The PDK used here is ASAP7 with modified .lib files: the timing, capacitance and power values were changed, while the .lef, .gds and wire RC files are unchanged. All results below are for the modified .lib, and differ from what the original PDK gives.

### src/rtl/mux_rr_arbiter_pkg.sv
// Shared definitions for the two-requester round-robin mux arbiter.
//   - arb_state_t : FSM state encoding (IDLE, GRANT_A, GRANT_B)
//   - side_t      : identifies a requester, used to remember the last winner
//   - DEF_WIDTH / DEF_MAX_HOLD : default parameter values
package mux_arb_pkg;

    localparam int DEF_WIDTH    = 8;
    localparam int DEF_MAX_HOLD = 4;

    typedef enum logic [1:0] {
        IDLE    = 2'b00,
        GRANT_A = 2'b01,
        GRANT_B = 2'b10
    } arb_state_t;

    typedef enum logic {
        SIDE_A = 1'b0,
        SIDE_B = 1'b1
    } side_t;

endpackage

### src/rtl/mux_rr_arbiter_if.sv
// Bundle of request/data/grant/output signals between two sources and the
// round-robin mux arbiter.
//   master : the source side (drives req_*/data_*, observes grants and output)
//   slave  : the arbiter (observes req_*/data_*, drives grants, sel, output)
interface mux_rr_arbiter_if
    import mux_arb_pkg::*;
#(
    parameter int WIDTH = DEF_WIDTH
);
    logic             req_a;
    logic             req_b;
    logic [WIDTH-1:0] data_a;
    logic [WIDTH-1:0] data_b;
    logic             gnt_a;
    logic             gnt_b;
    logic             sel;
    logic             out_valid;
    logic [WIDTH-1:0] out_data;

    modport master (
        output req_a, req_b, data_a, data_b,
        input  gnt_a, gnt_b, sel, out_valid, out_data
    );

    modport slave (
        input  req_a, req_b, data_a, data_b,
        output gnt_a, gnt_b, sel, out_valid, out_data
    );
endinterface

### src/rtl/mux_rr_arbiter_mux2_w.sv
// WIDTH-wide 2:1 multiplexer used as the shared datapath.
//   a, b : data inputs
//   sel  : 0 selects a, 1 selects b
//   out  : selected data (combinational)
module mux2_w #(
    parameter int WIDTH = 8
) (
    input  logic [WIDTH-1:0] a,
    input  logic [WIDTH-1:0] b,
    input  logic             sel,
    output logic [WIDTH-1:0] out
);
    genvar gi;
    generate
        for (gi = 0; gi < WIDTH; gi++) begin : g_bit
            assign out[gi] = sel ? b[gi] : a[gi];
        end
    endgenerate
endmodule

### src/rtl/mux_rr_arbiter.sv
// Two-requester round-robin arbiter owning the select of a shared 2:1 mux.
// The selected data is registered with a valid flag one cycle after each
// transfer. Grant tenure is bounded by MAX_HOLD while the other side waits.
//   clk   : system clock, rising edge
//   reset : synchronous, active-high
//   bus   : slave view of mux_rr_arbiter_if (req/data in, gnt/sel/out out)
module mux_rr_arbiter
    import mux_arb_pkg::*;
#(
    parameter int WIDTH    = DEF_WIDTH,
    parameter int MAX_HOLD = DEF_MAX_HOLD
) (
    input  logic            clk,
    input  logic            reset,
    mux_rr_arbiter_if.slave bus
);
    // Counter value at which a contested grant must rotate.
    localparam logic [7:0] HOLD_LAST = 8'(MAX_HOLD - 1);

    arb_state_t       state_reg, state_next;
    logic [7:0]       hold_cnt_reg, hold_cnt_next;
    side_t            last_winner_reg, last_winner_next;
    logic             out_valid_reg;
    logic [WIDTH-1:0] out_data_reg;
    logic [WIDTH-1:0] mux_out;
    logic             gnt_a, gnt_b, sel, beat;

    // State register, tenure tracking and registered output beat.
    always_ff @(posedge clk) begin
        if (reset) begin
            state_reg       <= IDLE;
            hold_cnt_reg    <= 8'd0;
            last_winner_reg <= SIDE_B;   // A wins the first tie
            out_valid_reg   <= 1'b0;
            out_data_reg    <= '0;
        end else begin
            state_reg       <= state_next;
            hold_cnt_reg    <= hold_cnt_next;
            last_winner_reg <= last_winner_next;
            out_valid_reg   <= beat;
            if (beat) begin
                out_data_reg <= mux_out;
            end
        end
    end

    // Next-state logic.
    always_comb begin
        state_next = state_reg;
        case (state_reg)
            IDLE: begin
                if (bus.req_a && bus.req_b) begin
                    state_next = (last_winner_reg == SIDE_A) ? GRANT_B : GRANT_A;
                end else if (bus.req_a) begin
                    state_next = GRANT_A;
                end else if (bus.req_b) begin
                    state_next = GRANT_B;
                end
            end
            GRANT_A: begin
                if (!bus.req_a) begin
                    state_next = bus.req_b ? GRANT_B : IDLE;
                end else if (bus.req_b && hold_cnt_reg == HOLD_LAST) begin
                    state_next = GRANT_B;
                end
            end
            GRANT_B: begin
                if (!bus.req_b) begin
                    state_next = bus.req_a ? GRANT_A : IDLE;
                end else if (bus.req_a && hold_cnt_reg == HOLD_LAST) begin
                    state_next = GRANT_A;
                end
            end
            default: state_next = IDLE;
        endcase

        // Entering a grant restarts tenure; staying counts up and saturates
        // so an uncontested owner never wraps back into a long tenure.
        hold_cnt_next    = hold_cnt_reg;
        last_winner_next = last_winner_reg;
        if (state_next != state_reg && state_next != IDLE) begin
            hold_cnt_next    = 8'd0;
            last_winner_next = (state_next == GRANT_B) ? SIDE_B : SIDE_A;
        end else if (state_next == state_reg && state_reg != IDLE &&
                     hold_cnt_reg != HOLD_LAST) begin
            hold_cnt_next = hold_cnt_reg + 8'd1;
        end
    end

    // Output decode from the registered state.
    always_comb begin
        gnt_a = (state_reg == GRANT_A);
        gnt_b = (state_reg == GRANT_B);
        sel   = (state_reg == GRANT_B);
        beat  = (gnt_a && bus.req_a) || (gnt_b && bus.req_b);
    end

    mux2_w #(
        .WIDTH (WIDTH)
    ) u_mux (
        .a   (bus.data_a),
        .b   (bus.data_b),
        .sel (sel),
        .out (mux_out)
    );

    assign bus.gnt_a     = gnt_a;
    assign bus.gnt_b     = gnt_b;
    assign bus.sel       = sel;
    assign bus.out_valid = out_valid_reg;
    assign bus.out_data  = out_data_reg;
endmodule
### src/flat_wrapper.sv
// flat-port wrapper written by rule: the top's interface ports become plain ports
module mux_rr_arbiter_flat import mux_arb_pkg::*;
#(
    parameter int WIDTH    = DEF_WIDTH,
    parameter int MAX_HOLD = DEF_MAX_HOLD
)
  (clk, reset, bus_req_a, bus_req_b, bus_data_a, bus_data_b, bus_gnt_a, bus_gnt_b, bus_sel, bus_out_valid, bus_out_data);
  mux_rr_arbiter_if #(.WIDTH(WIDTH)) bus_i ();
  input  logic clk;
  input  logic reset;
  input wire logic [$bits(bus_i.req_a)-1:0] bus_req_a;
  input wire logic [$bits(bus_i.req_b)-1:0] bus_req_b;
  input wire logic [$bits(bus_i.data_a)-1:0] bus_data_a;
  input wire logic [$bits(bus_i.data_b)-1:0] bus_data_b;
  output wire logic [$bits(bus_i.gnt_a)-1:0] bus_gnt_a;
  output wire logic [$bits(bus_i.gnt_b)-1:0] bus_gnt_b;
  output wire logic [$bits(bus_i.sel)-1:0] bus_sel;
  output wire logic [$bits(bus_i.out_valid)-1:0] bus_out_valid;
  output wire logic [$bits(bus_i.out_data)-1:0] bus_out_data;
  assign bus_i.req_a = bus_req_a;
  assign bus_i.req_b = bus_req_b;
  assign bus_i.data_a = bus_data_a;
  assign bus_i.data_b = bus_data_b;
  assign bus_gnt_a = bus_i.gnt_a;
  assign bus_gnt_b = bus_i.gnt_b;
  assign bus_sel = bus_i.sel;
  assign bus_out_valid = bus_i.out_valid;
  assign bus_out_data = bus_i.out_data;
  mux_rr_arbiter #(.WIDTH(WIDTH), .MAX_HOLD(MAX_HOLD)) u_core (.clk(clk), .reset(reset), .bus(bus_i));
endmodule
### config.mk
export PLATFORM = asap7
export DESIGN_NAME = mux_rr_arbiter_flat
export DESIGN_NICKNAME = d
export VERILOG_FILES = /design/src/rtl/mux_rr_arbiter_pkg.sv /design/src/rtl/mux_rr_arbiter_if.sv /design/src/rtl/mux_rr_arbiter_mux2_w.sv /design/src/rtl/mux_rr_arbiter.sv /design/src/flat_wrapper.sv
export SDC_FILE = /design/constraint.sdc
export NUM_CORES = 1
export LEC_CHECK = 0
export ABC_AREA = 1
export BC_NLDM_LIB_FILES = /design/modified/asap7sc7p5t_AO_RVT_FF_nldm_211120.lib /design/modified/asap7sc7p5t_INVBUF_RVT_FF_nldm_220122.lib /design/modified/asap7sc7p5t_OA_RVT_FF_nldm_211120.lib /design/modified/asap7sc7p5t_SIMPLE_RVT_FF_nldm_211120.lib /design/modified/asap7sc7p5t_SEQ_RVT_FF_nldm_220123.lib
export BUFFER_PORTS_ARGS = -buffer_cell BUFx3_ASAP7_75t_R
export CAP_MARGIN = 20
export CORE_MARGIN = 0.5
export CORE_UTILIZATION = 30
export CORNER = BC
export CTS_CLUSTER_SIZE = 30
export DETAILED_ROUTE_END_ITERATION = 8
export GPL_ROUTABILITY_DRIVEN = 0
export PLACE_DENSITY = 0.61
export SETUP_SLACK_MARGIN = 40.0
export SLEW_MARGIN = 0
export SYNTH_ARGS = -nofsm -noshare
export SYNTH_HDL_FRONTEND = slang
export SYNTH_SLANG_ARGS = --single-unit
### constraint.sdc
# times in ps, capacitances in fF
create_clock -name clk -period 240 [get_ports clk]
set_input_delay 12 -clock clk [delete_from_list [all_inputs] [get_ports clk]]
set_output_delay 12 -clock clk [all_outputs]
set_load 10 [all_outputs]
### asap7_excerpts/config.mk
# From asap7/config.mk (excerpt)
# The design's config.mk overrides what is set with ?=.
export DONT_USE_CELLS          = *x1p*_ASAP7* *xp*_ASAP7*
export DONT_USE_CELLS          += SDF* ICG*
export IO_PLACER_H             ?= M4
export IO_PLACER_V             ?= M5
export PLACE_DENSITY ?= 0.60
export MIN_ROUTING_LAYER       ?= M2
export MIN_CLK_ROUTING_LAYER   ?= M4
export MAX_ROUTING_LAYER       ?= M7
### asap7_excerpts/tech.lef
# From asap7/lef/asap7_tech_1x_201209.lef (excerpt)
LAYER M2
  TYPE ROUTING ;
  DIRECTION HORIZONTAL ;
  WIDTH 0.018 ;
  PITCH 0.045 0.036 ;
END M2
LAYER M3
  TYPE ROUTING ;
  DIRECTION VERTICAL ;
  PITCH 0.036 ;
  WIDTH 0.018 ;
END M3
LAYER M4
  TYPE ROUTING ;
  DIRECTION HORIZONTAL ;
  PITCH 0.048 ;
  WIDTH 0.024 ;
END M4
LAYER M5
  TYPE ROUTING ;
  DIRECTION VERTICAL ;
  PITCH 0.048 ;
  WIDTH 0.024 ;
END M5
LAYER M6
  TYPE ROUTING ;
  DIRECTION HORIZONTAL ;
  PITCH 0.064 ;
  WIDTH 0.032 ;
END M6
LAYER M7
  TYPE ROUTING ;
  DIRECTION VERTICAL ;
  PITCH 0.064 ;
  WIDTH 0.032 ;
  TYPE ROUTING ;
  DIRECTION VERTICAL ;
END M7
# From asap7/lef/asap7sc7p5t_28_R_1x_220121a.lef (excerpt)
SITE asap7sc7p5t
  CLASS CORE ;
  SIZE 0.054 BY 0.270 ;
END asap7sc7p5t
### asap7_excerpts/setRC.tcl
# From asap7/setRC.tcl (excerpt)
# kohm/um and fF/um, for estimates until the routed wires are extracted.
set_layer_rc -layer M2 -resistance 4.62311E-02 -capacitance 1.84542E-01
set_layer_rc -layer M3 -resistance 3.63251E-02 -capacitance 1.53955E-01
set_layer_rc -layer M4 -resistance 2.03083E-02 -capacitance 1.89434E-01
set_layer_rc -layer M5 -resistance 1.93005E-02 -capacitance 1.71593E-01
set_layer_rc -layer M6 -resistance 1.18619E-02 -capacitance 1.76146E-01
set_layer_rc -layer M7 -resistance 1.25311E-02 -capacitance 1.47030E-01
set_wire_rc -signal -resistance 3.23151E-02 -capacitance 1.73323E-01
set_wire_rc -clock -resistance 5.13971E-02 -capacitance 1.44549E-01
### asap7_excerpts/modified/cells.lib
/* Modified .lib (not the original ASAP7 values) */
/* Excerpt of the modified library that the flow read. It holds, for a selection of cell families,
   the type with the most instances after synthesis. Some cells of the worst setup path after layout
   are included. Some of that path's arcs have their delay table, with only the index points near
   the path's slews and loads. The other tables are samples, cut to their first index points. Units
   and nominal conditions, the same in each file, are given once. Everything else is left out. */
/* /design/modified/asap7sc7p5t_AO_RVT_FF_nldm_211120.lib (modified) */
library (asap7sc7p5t_AO_RVT_FF_nldm_211120) {
  delay_model : table_lookup;
  capacitive_load_unit (1,ff);
  leakage_power_unit : "1pW";
  time_unit : "1ps";
  voltage_unit : "1V";
  nom_voltage : 0.77;
  lu_table_template (delay_template_7x7_x1) {
    variable_1 : input_net_transition;
    variable_2 : total_output_net_capacitance;
  }
  cell (AOI21x1_ASAP7_75t_R) {
    area : 0.11664;
    leakage_power () {
      value : 111.494;
    }
    pin (Y) {
      direction : output;
      function : "(!A1 * !B) + (!A2 * !B)";
      max_capacitance : 23.04;
      timing () {
        related_pin : "A2";
        timing_sense : negative_unate;
        timing_type : combinational;
        cell_rise (delay_template_7x7_x1) {
          index_1 ("5, 10");
          index_2 ("0.36, 0.72");
          values ( \
            "5.82476, 6.66684", \
            "6.83368, 7.7224" \
          );
        }
      }
    }
    pin (A1) {
      direction : input;
      capacitance : 1.04142;
    }
    pin (A2) {
      direction : input;
      capacitance : 0.915407;
    }
    pin (B) {
      direction : input;
      capacitance : 1.04296;
    }
  }
}
/* /design/modified/asap7sc7p5t_INVBUF_RVT_FF_nldm_220122.lib (modified) */
library (asap7sc7p5t_INVBUF_RVT_FF_nldm_211120) {
  lu_table_template (delay_template_7x7_x1) {
    variable_1 : input_net_transition;
    variable_2 : total_output_net_capacitance;
  }
  cell (BUFx2_ASAP7_75t_R) {
    area : 0.0729;
    leakage_power () {
      value : 62.6246;
    }
    pin (Y) {
      direction : output;
      function : "A";
      max_capacitance : 92.16;
      timing () {
        related_pin : "A";
        timing_sense : positive_unate;
        timing_type : combinational;
        cell_rise (delay_template_7x7_x1) {
          index_1 ("5, 10");
          index_2 ("1.44, 2.88, 5.76");
          values ( \
            "8.34145, 9.84477, 12.5105", \
            "9.34375, 10.8432, 13.5106" \
          );
        }
      }
    }
    pin (A) {
      direction : input;
      capacitance : 0.478945;
    }
  }
  cell (INVx1_ASAP7_75t_R) {
    area : 0.04374;
    leakage_power () {
      value : 41.0964;
    }
    pin (Y) {
      direction : output;
      function : "!A";
      max_capacitance : 46.08;
    }
    pin (A) {
      direction : input;
      capacitance : 0.704227;
    }
  }
  cell (INVx2_ASAP7_75t_R) {
    area : 0.05832;
    pin (Y) {
      direction : output;
      function : "!A";
      max_capacitance : 92.16;
      timing () {
        related_pin : "A";
        timing_sense : negative_unate;
        timing_type : combinational;
        cell_rise (delay_template_7x7_x1) {
          index_1 ("20, 40, 80");
          index_2 ("5.76, 11.52, 23.04");
          values ( \
            "14.0966, 20.8873, 34.3053", \
            "18.8325, 27.0056, 40.6772", \
            "25.3055, 36.3632, 52.9051" \
          );
        }
      }
    }
    pin (A) {
      direction : input;
      capacitance : 1.36006;
    }
  }
}
/* /design/modified/asap7sc7p5t_OA_RVT_FF_nldm_211120.lib (modified) */
library (asap7sc7p5t_OA_RVT_FF_nldm_211120) {
  lu_table_template (delay_template_7x7_x1) {
    variable_1 : input_net_transition;
    variable_2 : total_output_net_capacitance;
  }
  power_lut_template (power_template_7x7_x1) {
    variable_1 : input_transition_time;
    variable_2 : total_output_net_capacitance;
  }
  cell (OAI21x1_ASAP7_75t_R) {
    area : 0.11664;
    leakage_power () {
      value : 112.637;
    }
    pin (Y) {
      direction : output;
      function : "(!A1 * !A2) + (!B)";
      max_capacitance : 46.08;
      timing () {
        related_pin : "A1";
        timing_sense : negative_unate;
        timing_type : combinational;
        cell_rise (delay_template_7x7_x1) {
          index_1 ("5, 10");
          index_2 ("0.72, 1.44");
          values ( \
            "4.80318, 6.01023", \
            "5.7516, 6.9397" \
          );
        }
      }
      internal_power () {
        related_pin : "B";
        when : "(!A1 * A2)";
        rise_power (power_template_7x7_x1) {
          index_1 ("5, 10");
          index_2 ("0.72, 1.44");
          values ( \
            "0.546964, 0.55754", \
            "0.534293, 0.540675" \
          );
        }
      }
    }
    pin (A1) {
      direction : input;
      capacitance : 0.978976;
    }
    pin (A2) {
      direction : input;
      capacitance : 0.852347;
    }
    pin (B) {
      direction : input;
      capacitance : 1.08932;
    }
  }
}
/* /design/modified/asap7sc7p5t_SIMPLE_RVT_FF_nldm_211120.lib (modified) */
library (asap7sc7p5t_SIMPLE_RVT_FF_nldm_250407) {
  lu_table_template (delay_template_7x7) {
    variable_1 : input_net_transition;
    variable_2 : total_output_net_capacitance;
  }
  power_lut_template (power_template_7x7) {
    variable_1 : input_transition_time;
    variable_2 : total_output_net_capacitance;
  }
  cell (AND2x2_ASAP7_75t_R) {
    area : 0.08748;
    cell_leakage_power : 97.7868;
    leakage_power () {
      value : 97.7868;
    }
    pin (Y) {
      direction : output;
      function : "(A * B)";
      max_capacitance : 92.16;
    }
    pin (A) {
      direction : input;
      capacitance : 0.480698;
    }
    pin (B) {
      direction : input;
      capacitance : 0.490459;
    }
  }
  cell (AND2x4_ASAP7_75t_R) {
    area : 0.1458;
    pin (Y) {
      direction : output;
      function : "(A * B)";
      max_capacitance : 184.32;
      timing () {
        related_pin : "A";
        timing_sense : positive_unate;
        timing_type : combinational;
        cell_fall (delay_template_7x7) {
          index_1 ("10, 20");
          index_2 ("2.88, 5.76, 11.52");
          values ( \
            "9.42254, 10.7392, 12.9924", \
            "11.3715, 12.6871, 14.9426" \
          );
        }
      }
    }
    pin (A) {
      direction : input;
      capacitance : 0.959047;
    }
    pin (B) {
      direction : input;
      capacitance : 0.924205;
    }
  }
  cell (NAND2x1_ASAP7_75t_R) {
    area : 0.08748;
    cell_leakage_power : 66.4507;
    leakage_power () {
      value : 66.4507;
    }
    pin (Y) {
      direction : output;
      function : "(!A) + (!B)";
      max_capacitance : 46.08;
      internal_power () {
        related_pin : "B";
        rise_power (power_template_7x7) {
          index_1 ("5, 10, 20");
          index_2 ("0.72, 1.44, 2.88");
          values ( \
            "0.269352, 0.294488, 0.317488", \
            "0.245665, 0.267473, 0.29284", \
            "0.237291, 0.250337, 0.267841" \
          );
        }
      }
    }
    pin (A) {
      direction : input;
      capacitance : 0.787655;
    }
    pin (B) {
      direction : input;
      capacitance : 0.788801;
    }
  }
  cell (NAND3x1_ASAP7_75t_R) {
    area : 0.16038;
    pin (Y) {
      direction : output;
      function : "(!A) + (!B) + (!C)";
      max_capacitance : 46.08;
      timing () {
        related_pin : "B";
        timing_sense : negative_unate;
        timing_type : combinational;
        cell_fall (delay_template_7x7) {
          index_1 ("10, 20, 40, 80");
          index_2 ("0.72, 1.44, 2.88");
          values ( \
            "4.73124, 5.7647, 7.62035", \
            "5.49293, 6.69107, 8.824", \
            "6.39764, 7.93037, 10.5331", \
            "7.01952, 9.10323, 12.5862" \
          );
        }
      }
    }
    pin (A) {
      direction : input;
      capacitance : 1.0371;
    }
    pin (B) {
      direction : input;
      capacitance : 1.00883;
    }
    pin (C) {
      direction : input;
      capacitance : 0.973389;
    }
  }
  cell (NOR2x2_ASAP7_75t_R) {
    area : 0.1458;
    cell_leakage_power : 78.9035;
    leakage_power () {
      value : 78.9035;
    }
    pin (Y) {
      direction : output;
      function : "(!A * !B)";
      max_capacitance : 92.16;
      timing () {
        related_pin : "A";
        timing_sense : negative_unate;
        timing_type : combinational;
        cell_fall (delay_template_7x7) {
          index_1 ("20, 40");
          index_2 ("1.44, 2.88, 5.76");
          values ( \
            "10.8228, 13.1502, 17.0568", \
            "13.9153, 16.9766, 22.0455" \
          );
        }
      }
    }
    pin (A) {
      direction : input;
      capacitance : 2.19264;
    }
    pin (B) {
      direction : input;
      capacitance : 2.31564;
    }
  }
  cell (OR2x2_ASAP7_75t_R) {
    area : 0.08748;
    cell_leakage_power : 86.5072;
    leakage_power () {
      value : 86.5072;
    }
    pin (Y) {
      direction : output;
      function : "(A) + (B)";
      max_capacitance : 92.16;
      timing () {
        related_pin : "A";
        timing_sense : positive_unate;
        timing_type : combinational;
        cell_rise (delay_template_7x7) {
          index_1 ("5, 10, 20");
          index_2 ("1.44, 2.88");
          values ( \
            "9.71292, 11.3145", \
            "10.7742, 12.3716", \
            "12.7744, 14.3718" \
          );
        }
      }
    }
    pin (A) {
      direction : input;
      capacitance : 0.568378;
    }
    pin (B) {
      direction : input;
      capacitance : 0.566322;
    }
  }
  cell (XOR2x2_ASAP7_75t_R) {
    area : 0.16038;
    cell_leakage_power : 219.231;
    leakage_power () {
      value : 219.231;
    }
    pin (Y) {
      direction : output;
      function : "(A * !B) + (!A * B)";
      max_capacitance : 92.16;
      timing () {
        related_pin : "A";
        timing_sense : non_unate;
        timing_type : combinational;
        cell_rise (delay_template_7x7) {
          index_1 ("5, 10");
          index_2 ("1.44, 2.88, 5.76");
          values ( \
            "17.8379, 19.8343, 23.2327", \
            "18.971, 20.9705, 24.3683" \
          );
        }
      }
    }
    pin (A) {
      direction : input;
      capacitance : 1.08545;
    }
    pin (B) {
      direction : input;
      capacitance : 1.1791;
    }
  }
}
/* /design/modified/asap7sc7p5t_SEQ_RVT_FF_nldm_220123.lib (modified) */
library (asap7sc7p5t_SEQ_RVT_FF_nldm_220123) {
  lu_table_template (delay_template_7x7) {
    variable_1 : input_net_transition;
    variable_2 : total_output_net_capacitance;
  }
  power_lut_template (passive_power_template_7x1) {
    variable_1 : input_transition_time;
  }
  cell (DFFHQNx1_ASAP7_75t_R) {
    area : 0.2916;
    leakage_power () {
      value : 213.991;
    }
    pin (QN) {
      direction : output;
      function : "IQN";
      max_capacitance : 46.08;
      timing () {
        related_pin : "CLK";
        timing_sense : non_unate;
        timing_type : rising_edge;
        cell_rise (delay_template_7x7) {
          index_1 ("10, 20");
          index_2 ("2.88, 5.76");
          values ( \
            "41.8686, 50.5488", \
            "44.3372, 52.9994" \
          );
        }
      }
    }
    pin (CLK) {
      direction : input;
      capacitance : 0.412388;
      internal_power () {
        when : "(!D * !QN)";
        fall_power (passive_power_template_7x1) {
          index_1 ("5, 10");
          values ( \
            "1.43798, 1.42637" \
          );
        }
      }
    }
    pin (D) {
      direction : input;
      capacitance : 0.490866;
    }
    ff (IQN,IQNN) {
      clocked_on : "CLK";
      next_state : "!D";
    }
  }
}
# results with the modified .lib
-- After elaboration in Yosys (flattened, before gate mapping)
Index checks and enable logic that the tools add are counted.
- input bits: 20
- bits in registers: 20
- word-level logic and storage cells: 46
- output and inout port bits: 12
- eq/ne operators: 7
- reduce and logical (&&, ||, !) cells: 13
- add/sub/neg operators: 1
- muxes and demuxes: 20
- operators by type and width (kind ; number):
    2-to-1 mux 2 bit ; 9
    2-to-1 mux 1 bit ; 10
    adder 8 x 1 -> 8 bit, second input constant ; 1
    equality test 8 x 2 -> 1 bit, second input constant ; 1
    logical AND 1 bit ; 8
    != test 8 x 2 -> 1 bit, second input constant ; 1
    one-hot mux 2 bit (3 select lines) ; 1
    equality test 2 bit, second input constant ; 2
    nonzero test 2 bit ; 2
    equality test 2 x 1 -> 1 bit, second input constant ; 1
    equality test 2 bit ; 1
    zero test 2 bit ; 1
    != test 2 bit ; 1
    OR reduction 2 bit ; 1
    logical OR 1 bit ; 1

-- Depth between registers and ports, before layout
- depth after elaboration: 8
- gate-level depth with buffers: 11
- mapped depth without buffers: 11

-- By module
Synthesis repeated with hierarchy kept, for this count alone.
- cells, all modules: 191
- area, all modules: 22.351 µm²
- by module, submodules not included (module ; times used ; cells an instance ; seq. area each (µm²) ; area each (µm²)):
    mux_rr_arbiter ; 1 ; 165 ; 5.832 ; 19.843
    mux2_w ; 1 ; 26 ; 0.000 ; 2.508

-- Worst setup path after synthesis
Ideal clock, no wire load.
- path kind: register -> register
- from: register u_core.hold_cnt_reg[0]
- to: register u_core.hold_cnt_reg[0]
- cell stages (with the launch flop): 12
- arrival: 130.2 ps
- setup time: 14.6 ps
- setup slack: 95.2 ps
- required time: 225.4 ps
- clock period less this slack: 144.8 ps
- cell sequence: DFFHQNx1 -> NOR2x2 -> AND2x4 -> NAND3x2 -> NAND2x1 -> NAND2x1 -> NAND2x2 -> OAI21x1 -> NAND2x2 -> NAND2x2 -> NAND2x2 -> AOI21x1
- cells in the longest elaborated chain, start to end: 8
- elaborated cells between the ends (all ways): 17
- those cells by class: add/sub (1); eq/ne (4); mux (5); reduce/logical (7)
- ends and longest elaborated chain (element ; line ; RTL):
    start: declaration ; mux_rr_arbiter.sv:21 ; logic [7:0] hold_cnt_reg, hold_cnt_next;
    start signal: assignment ; mux_rr_arbiter.sv:38 ; hold_cnt_reg <= hold_cnt_next;
    equality test 8 x 2 -> 1 bit ; mux_rr_arbiter.sv:63, mux_rr_arbiter.sv:70 ;
    logical AND 1 bit, on equally long branches ; mux_rr_arbiter.sv:70, mux_rr_arbiter.sv:63 ;
    2-to-1 mux 2 bit, on equally long branches ; mux_rr_arbiter.sv:70, mux_rr_arbiter.sv:63 ;
    2-to-1 mux 2 bit, on equally long branches ; mux_rr_arbiter.sv:68, mux_rr_arbiter.sv:61 ;
    one-hot mux 2 bit (3 select lines) ; mux_rr_arbiter.sv:50 ; case (state_reg)
    != test 2 bit, or another cell as far along ; mux_rr_arbiter.sv:81 ; if (state_next != state_reg && state_next != IDLE) begin
    logical AND 1 bit, on equally long branches ; mux_rr_arbiter.sv:81, mux_rr_arbiter.sv:84 ;
    OR reduction 2 bit (no source line) or logical AND 1 bit (tied branches) ; n/a ;
Parallel ways exist; a longest one is shown, timed or not.
A chain may end at the register's enable or synchronous reset.

-- Final worst setup path
- from: register u_core.hold_cnt_reg[0]
- to: register u_core.hold_cnt_reg[1]
The elaborated chain is that of the path after synthesis.

-- Use of the excerpt's cells after synthesis
- cells by type (library cell ; number ; area (µm²)):
    INVx1 ; 30 ; 1.312
    NAND2x1 ; 27 ; 2.362
    DFFHQNx1 ; 20 ; 5.832
    AND2x2 ; 15 ; 1.312
    OAI21x1 ; 12 ; 1.400
    BUFx2 ; 12 ; 0.875
    AOI21x1 ; 10 ; 1.166
    NAND3x1 ; 8 ; 1.283
    XOR2x2 ; 7 ; 1.123
    AND2x4 ; 2 ; 0.292
    INVx2 ; 2 ; 0.117
    NOR2x2 ; 1 ; 0.146
    OR2x2 ; 1 ; 0.087
    types not in the excerpt (8) ; 35 ; 4.112
    all cells ; 182 ; 21.418

-- Cell delays on the worst setup path of the routed design
With extracted wires. A load is pins plus wire; the timer also models wire resistance, so a delay can differ from the table's value at that load.
- path kind: register -> register
- launch clock arrival: 20.4 ps
- arcs (library cell ; timing arc ; edges ; wire delay to the input (ps) ; slew at the input (ps) ; fanout ; load (fF) ; arc delay (ps) ; arrival at the output (ps)):
    DFFHQNx1 ; CLK -> QN ; rise -> rise ; 0.0 ; 16.0 ; 4 ; 5.10 ; 49.9 ; 70.3
    NOR2x2 ; A -> Y ; rise -> fall ; 0.3 ; 37.6 ; 2 ; 2.13 ; 14.9 ; 85.5
    AND2x4 ; A -> Y ; fall -> fall ; 0.1 ; 16.0 ; 3 ; 4.85 ; 11.4 ; 97.0
    AO21x1 ; A1 -> Y ; fall -> fall ; 0.2 ; 6.0 ; 9 ; 9.99 ; 31.9 ; 129.2
    INVx2 ; A -> Y ; fall -> rise ; 1.4 ; 48.8 ; 8 ; 9.15 ; 25.1 ; 155.7
    NAND3x1 ; B -> Y ; rise -> fall ; 0.7 ; 35.0 ; 1 ; 1.12 ; 7.0 ; 163.4
    AOI21x1 ; A2 -> Y ; fall -> rise ; 0.1 ; 8.6 ; 1 ; 0.58 ; 7.1 ; 170.6
- arrival: 170.6 ps
- required time: 254.5 ps
- setup slack: 83.9 ps

# results with the modified .lib
==> results by group <==
Worst setup path
  • Worst reg2reg endpoint: u_core.hold_cnt_reg[1]
  • Number of cell instances on the worst register-to-register path: 6
  • Worst Setup End Kind: flop
  • FF-to-FF Start: u_core.hold_cnt_reg[0]
  • Internal reg-to-reg setup slack: 84 ps
  • Worst Setup SP: u_core.hold_cnt_reg[0]
  • Crit path DAT: 171 ps
  • CP endpoint: u_core.hold_cnt_reg[1]
  • Highest net fanout along the worst path: 9
  • Data required time at the worst endpoint: 255 ps
  • Kind of critical path: flop to flop
  • CP startpoint kind: flop

Clocking
  • Maximum buffer depth of the clock tree: 2
  • TritonCTS Sinks: 20
  • Clock buffer count from CTS: 3
  • Quantity of gates resized following cts: 0
  • Root buffer cell: BUFx2
  • CTS HTree Levels: 1
  • Clk slew on worst S/H paths: 16 ps
  • Clock insertion delay at the later pin of the skew report: 22 ps
  • Post-CTS Hold Fix Bufs: 0
  • Post-CTS setup buffers: 0
  • CTS tree: built

Timing
  • Number of failing hold endpoints at the final stage: 0
  • Fin. max-slew vios: 0
  • Worst max-slew margin expressed relative to the limit: 0.786
  • Period Utilization, post-route: 0.650
  • Clock Skew: 2.90 ps
  • Minimum clock period: 156 ps
  • Setup Viol. Count Final: 0
  • Worst hold slack after final layout: 7.58 ps
  • Pin slew with the least headroom to its limit: 68.5 ps
  • Final TNS setup: 0 ps
  • Maximum frequency from static timing analysis: 6.41 GHz
  • RSZ-0062 raised after global routing: no

Power and ir drop
  • Share of total power consumed by net switching: 0.327
  • Leak pwr: 18.1 nW
  • Clock network fraction of total power: 0.077
  • Sw power: 230 µW
  • Sequential Power Share: 0.463
  • Peak supply drop: 4.49 mV
  • Relative contribution of combinational cells to total power: 0.460
  • Power per cell area: 28100 nW/µm²
  • Internal power of the cells: 474 µW

Yosys
  • Cell types with the largest area share after synthesis: DFFHQNx1 (27%), NAND2x1 (11%), OAI21x1 (6.5%)
  • Syn_area_per_cell: 0.118 µm²
  • Top_reg_cell synth: DFFHQNx1
  • Fraction of post-synthesis cell area in the top cell type by area: 0.272
  • Part of the Yosys area used for sequential elements: 0.272
  • Post-Synthesis Cells: 182
  • Cell accounting for the most synthesized area: DFFHQNx1
  • Ys async rst share: 0
  • Total nets after synthesis: 202
  • #FFs+latches synth: 20
  • Distinct cells, synth: 21
  • Synthesized area: 21.4 µm²
  • Count of warnings emitted by yosys: 1

Route
  • Routed wl M3: 145 µm
  • Routed M2 length: 126 µm
  • Sum of M4 wire segment lengths after detailed routing: 19 µm
  • Starting DRT DRC Count: 20
  • WL final: 298 µm
  • Avg Vias per Cell: 4.94
  • Routed Antenna Nets: 0
  • First-pass detailed-route iteration total: 3
  • WL per Instance: 1.13 µm
  • Number of design rule violations left after detail routing: 0
  • Number of vias after detailed routing: 1305

Final layout
  • Most frequent cells in the layout: BUFx3 (31), INVx1 (30), NAND2x1 (27)
  • Core occupancy in the finished layout: 0.357
  • Fraction of layout cells with a size suffix above 1: 0.421
  • Layout fillers: 373
  • Multi-input combinational cell area: 13.0 µm²
  • Inserted Diodes: 0
  • Flip-flop and latch area: 5.83 µm²
  • Area growth from synthesis to layout: 16.8%
  • Number of nets at the end of the flow: 223
  • Leading cell type in the layout, fill and taps excluded: BUFx3

Floorplan
  • Placement row count: 31
  • DIE WIDTH: 9.45 µm
  • Die Y-Extent: 9.45 µm
  • Initial cell density of the core: 0.306
  • Core region area: 70.1 µm²
  • Number of placed I/O pins: 32
  • Die area: 89.3 µm²

Global route
  • Global-route wire length before repair: 526 µm
  • Pin count of the biggest net entering global routing: 21
  • Gr ovfl total: 0
  • Total routing usage reported by global routing: 0.0457
  • Number of global-route vias before repair: 1325

Placed design
  • Number of port buffers: 31
  • HPWL reported at the end of detailed placement: 250 µm

Min path
  • Type of the tightest min-delay check: input pin to flop
  • Cell depth of the worst min-delay path: 3

Flow run
  • Number of max-capacitance violations reported: 0

Status
  • Status: finished, final reports clean
## synth_stat cells (all sizes together) (4+ instances only)
cell type  number
OAI21          12
AND2           17
NAND3          10
INV            32
AND3            4
NAND2          31
AOI21          10
BUF            15
XOR2            7
AO21            6
OA211           8
OA21            8
DFFHQN         20
## cells by family after synthesis
kind of cell,synth area share
buffers and inverters,0.123
DFF,0.272
xor gates and xnor gates,0.0524
and+or+nand+nor,0.327
AOI/OAI and AO/OA,0.226
## worst min path at each step
stage / start / end / slack, ps
after detailed placement: reset / u_core.last_winner_reg / 31
after global routing: reset / u_core.last_winner_reg / 7
final: reset / u_core.last_winner_reg / 8
after CTS: reset / u_core.last_winner_reg / 7
after floorplan: reset / u_core.last_winner_reg / 23
after global placement: reset / u_core.last_winner_reg / 30
## per-stage QoR
step / instance area (µm²) / setup WS (ps) / instances / power (mW)
6_report: 25.0 / 83.9 / 264 / 0.703
5_1_grt: 25.0 / 77.4 / 264 / 0.723
4_1_cts: 25.0 / 83.5 / 264 / 0.710
3_5_place_dp: 24.7 / 79.7 / 260 / 0.662
3_3_place_gp: 24.7 / 81.8 / 260 / 0.661
2_1_floorplan: 21.4 / 95.2 / 182 / 0.628
## layout make-up
cell class,instances,area share
clock buffers,3,0.00874
multi-input cells,115,0.518
clock inverters,1,0.00233
well taps,62,0.0723
inverters,32,0.0571
flip-flops and latches,20,0.233
repair buffers,31,0.108
## power by group through the flow
stage / Combinational [mW] / Sequential, mW / Clock (mW)
4_1_cts: 0.327 / 0.326 / 0.0569
3_5_place_dp: 0.327 / 0.335 / 0
2_1_floorplan: 0.294 / 0.334 / 0
6_report: 0.324 / 0.326 / 0.0541
3_3_place_gp: 0.326 / 0.335 / 0
5_1_grt: 0.337 / 0.326 / 0.0598
## routing by layer
layer  vias to the layer above  global-route usage  part of all wire
M7                           -                   0                 0
M6                           0                   0                 0
M5                           0              0.0178             0.023
M4                          10              0.0176             0.064
M3                          46              0.0901              0.49
M2                         647              0.0974              0.42
M1                         602                   -                 -
## worst max-delay path, stage by stage (launching register included)
cell	delay, ps
DFFHQNx1	50
NOR2x2	15
AND2x4	11
AO21x1	32
INVx2	25
NAND3x1	7
AOI21x1	7
(Power assumes the default switching activity.)
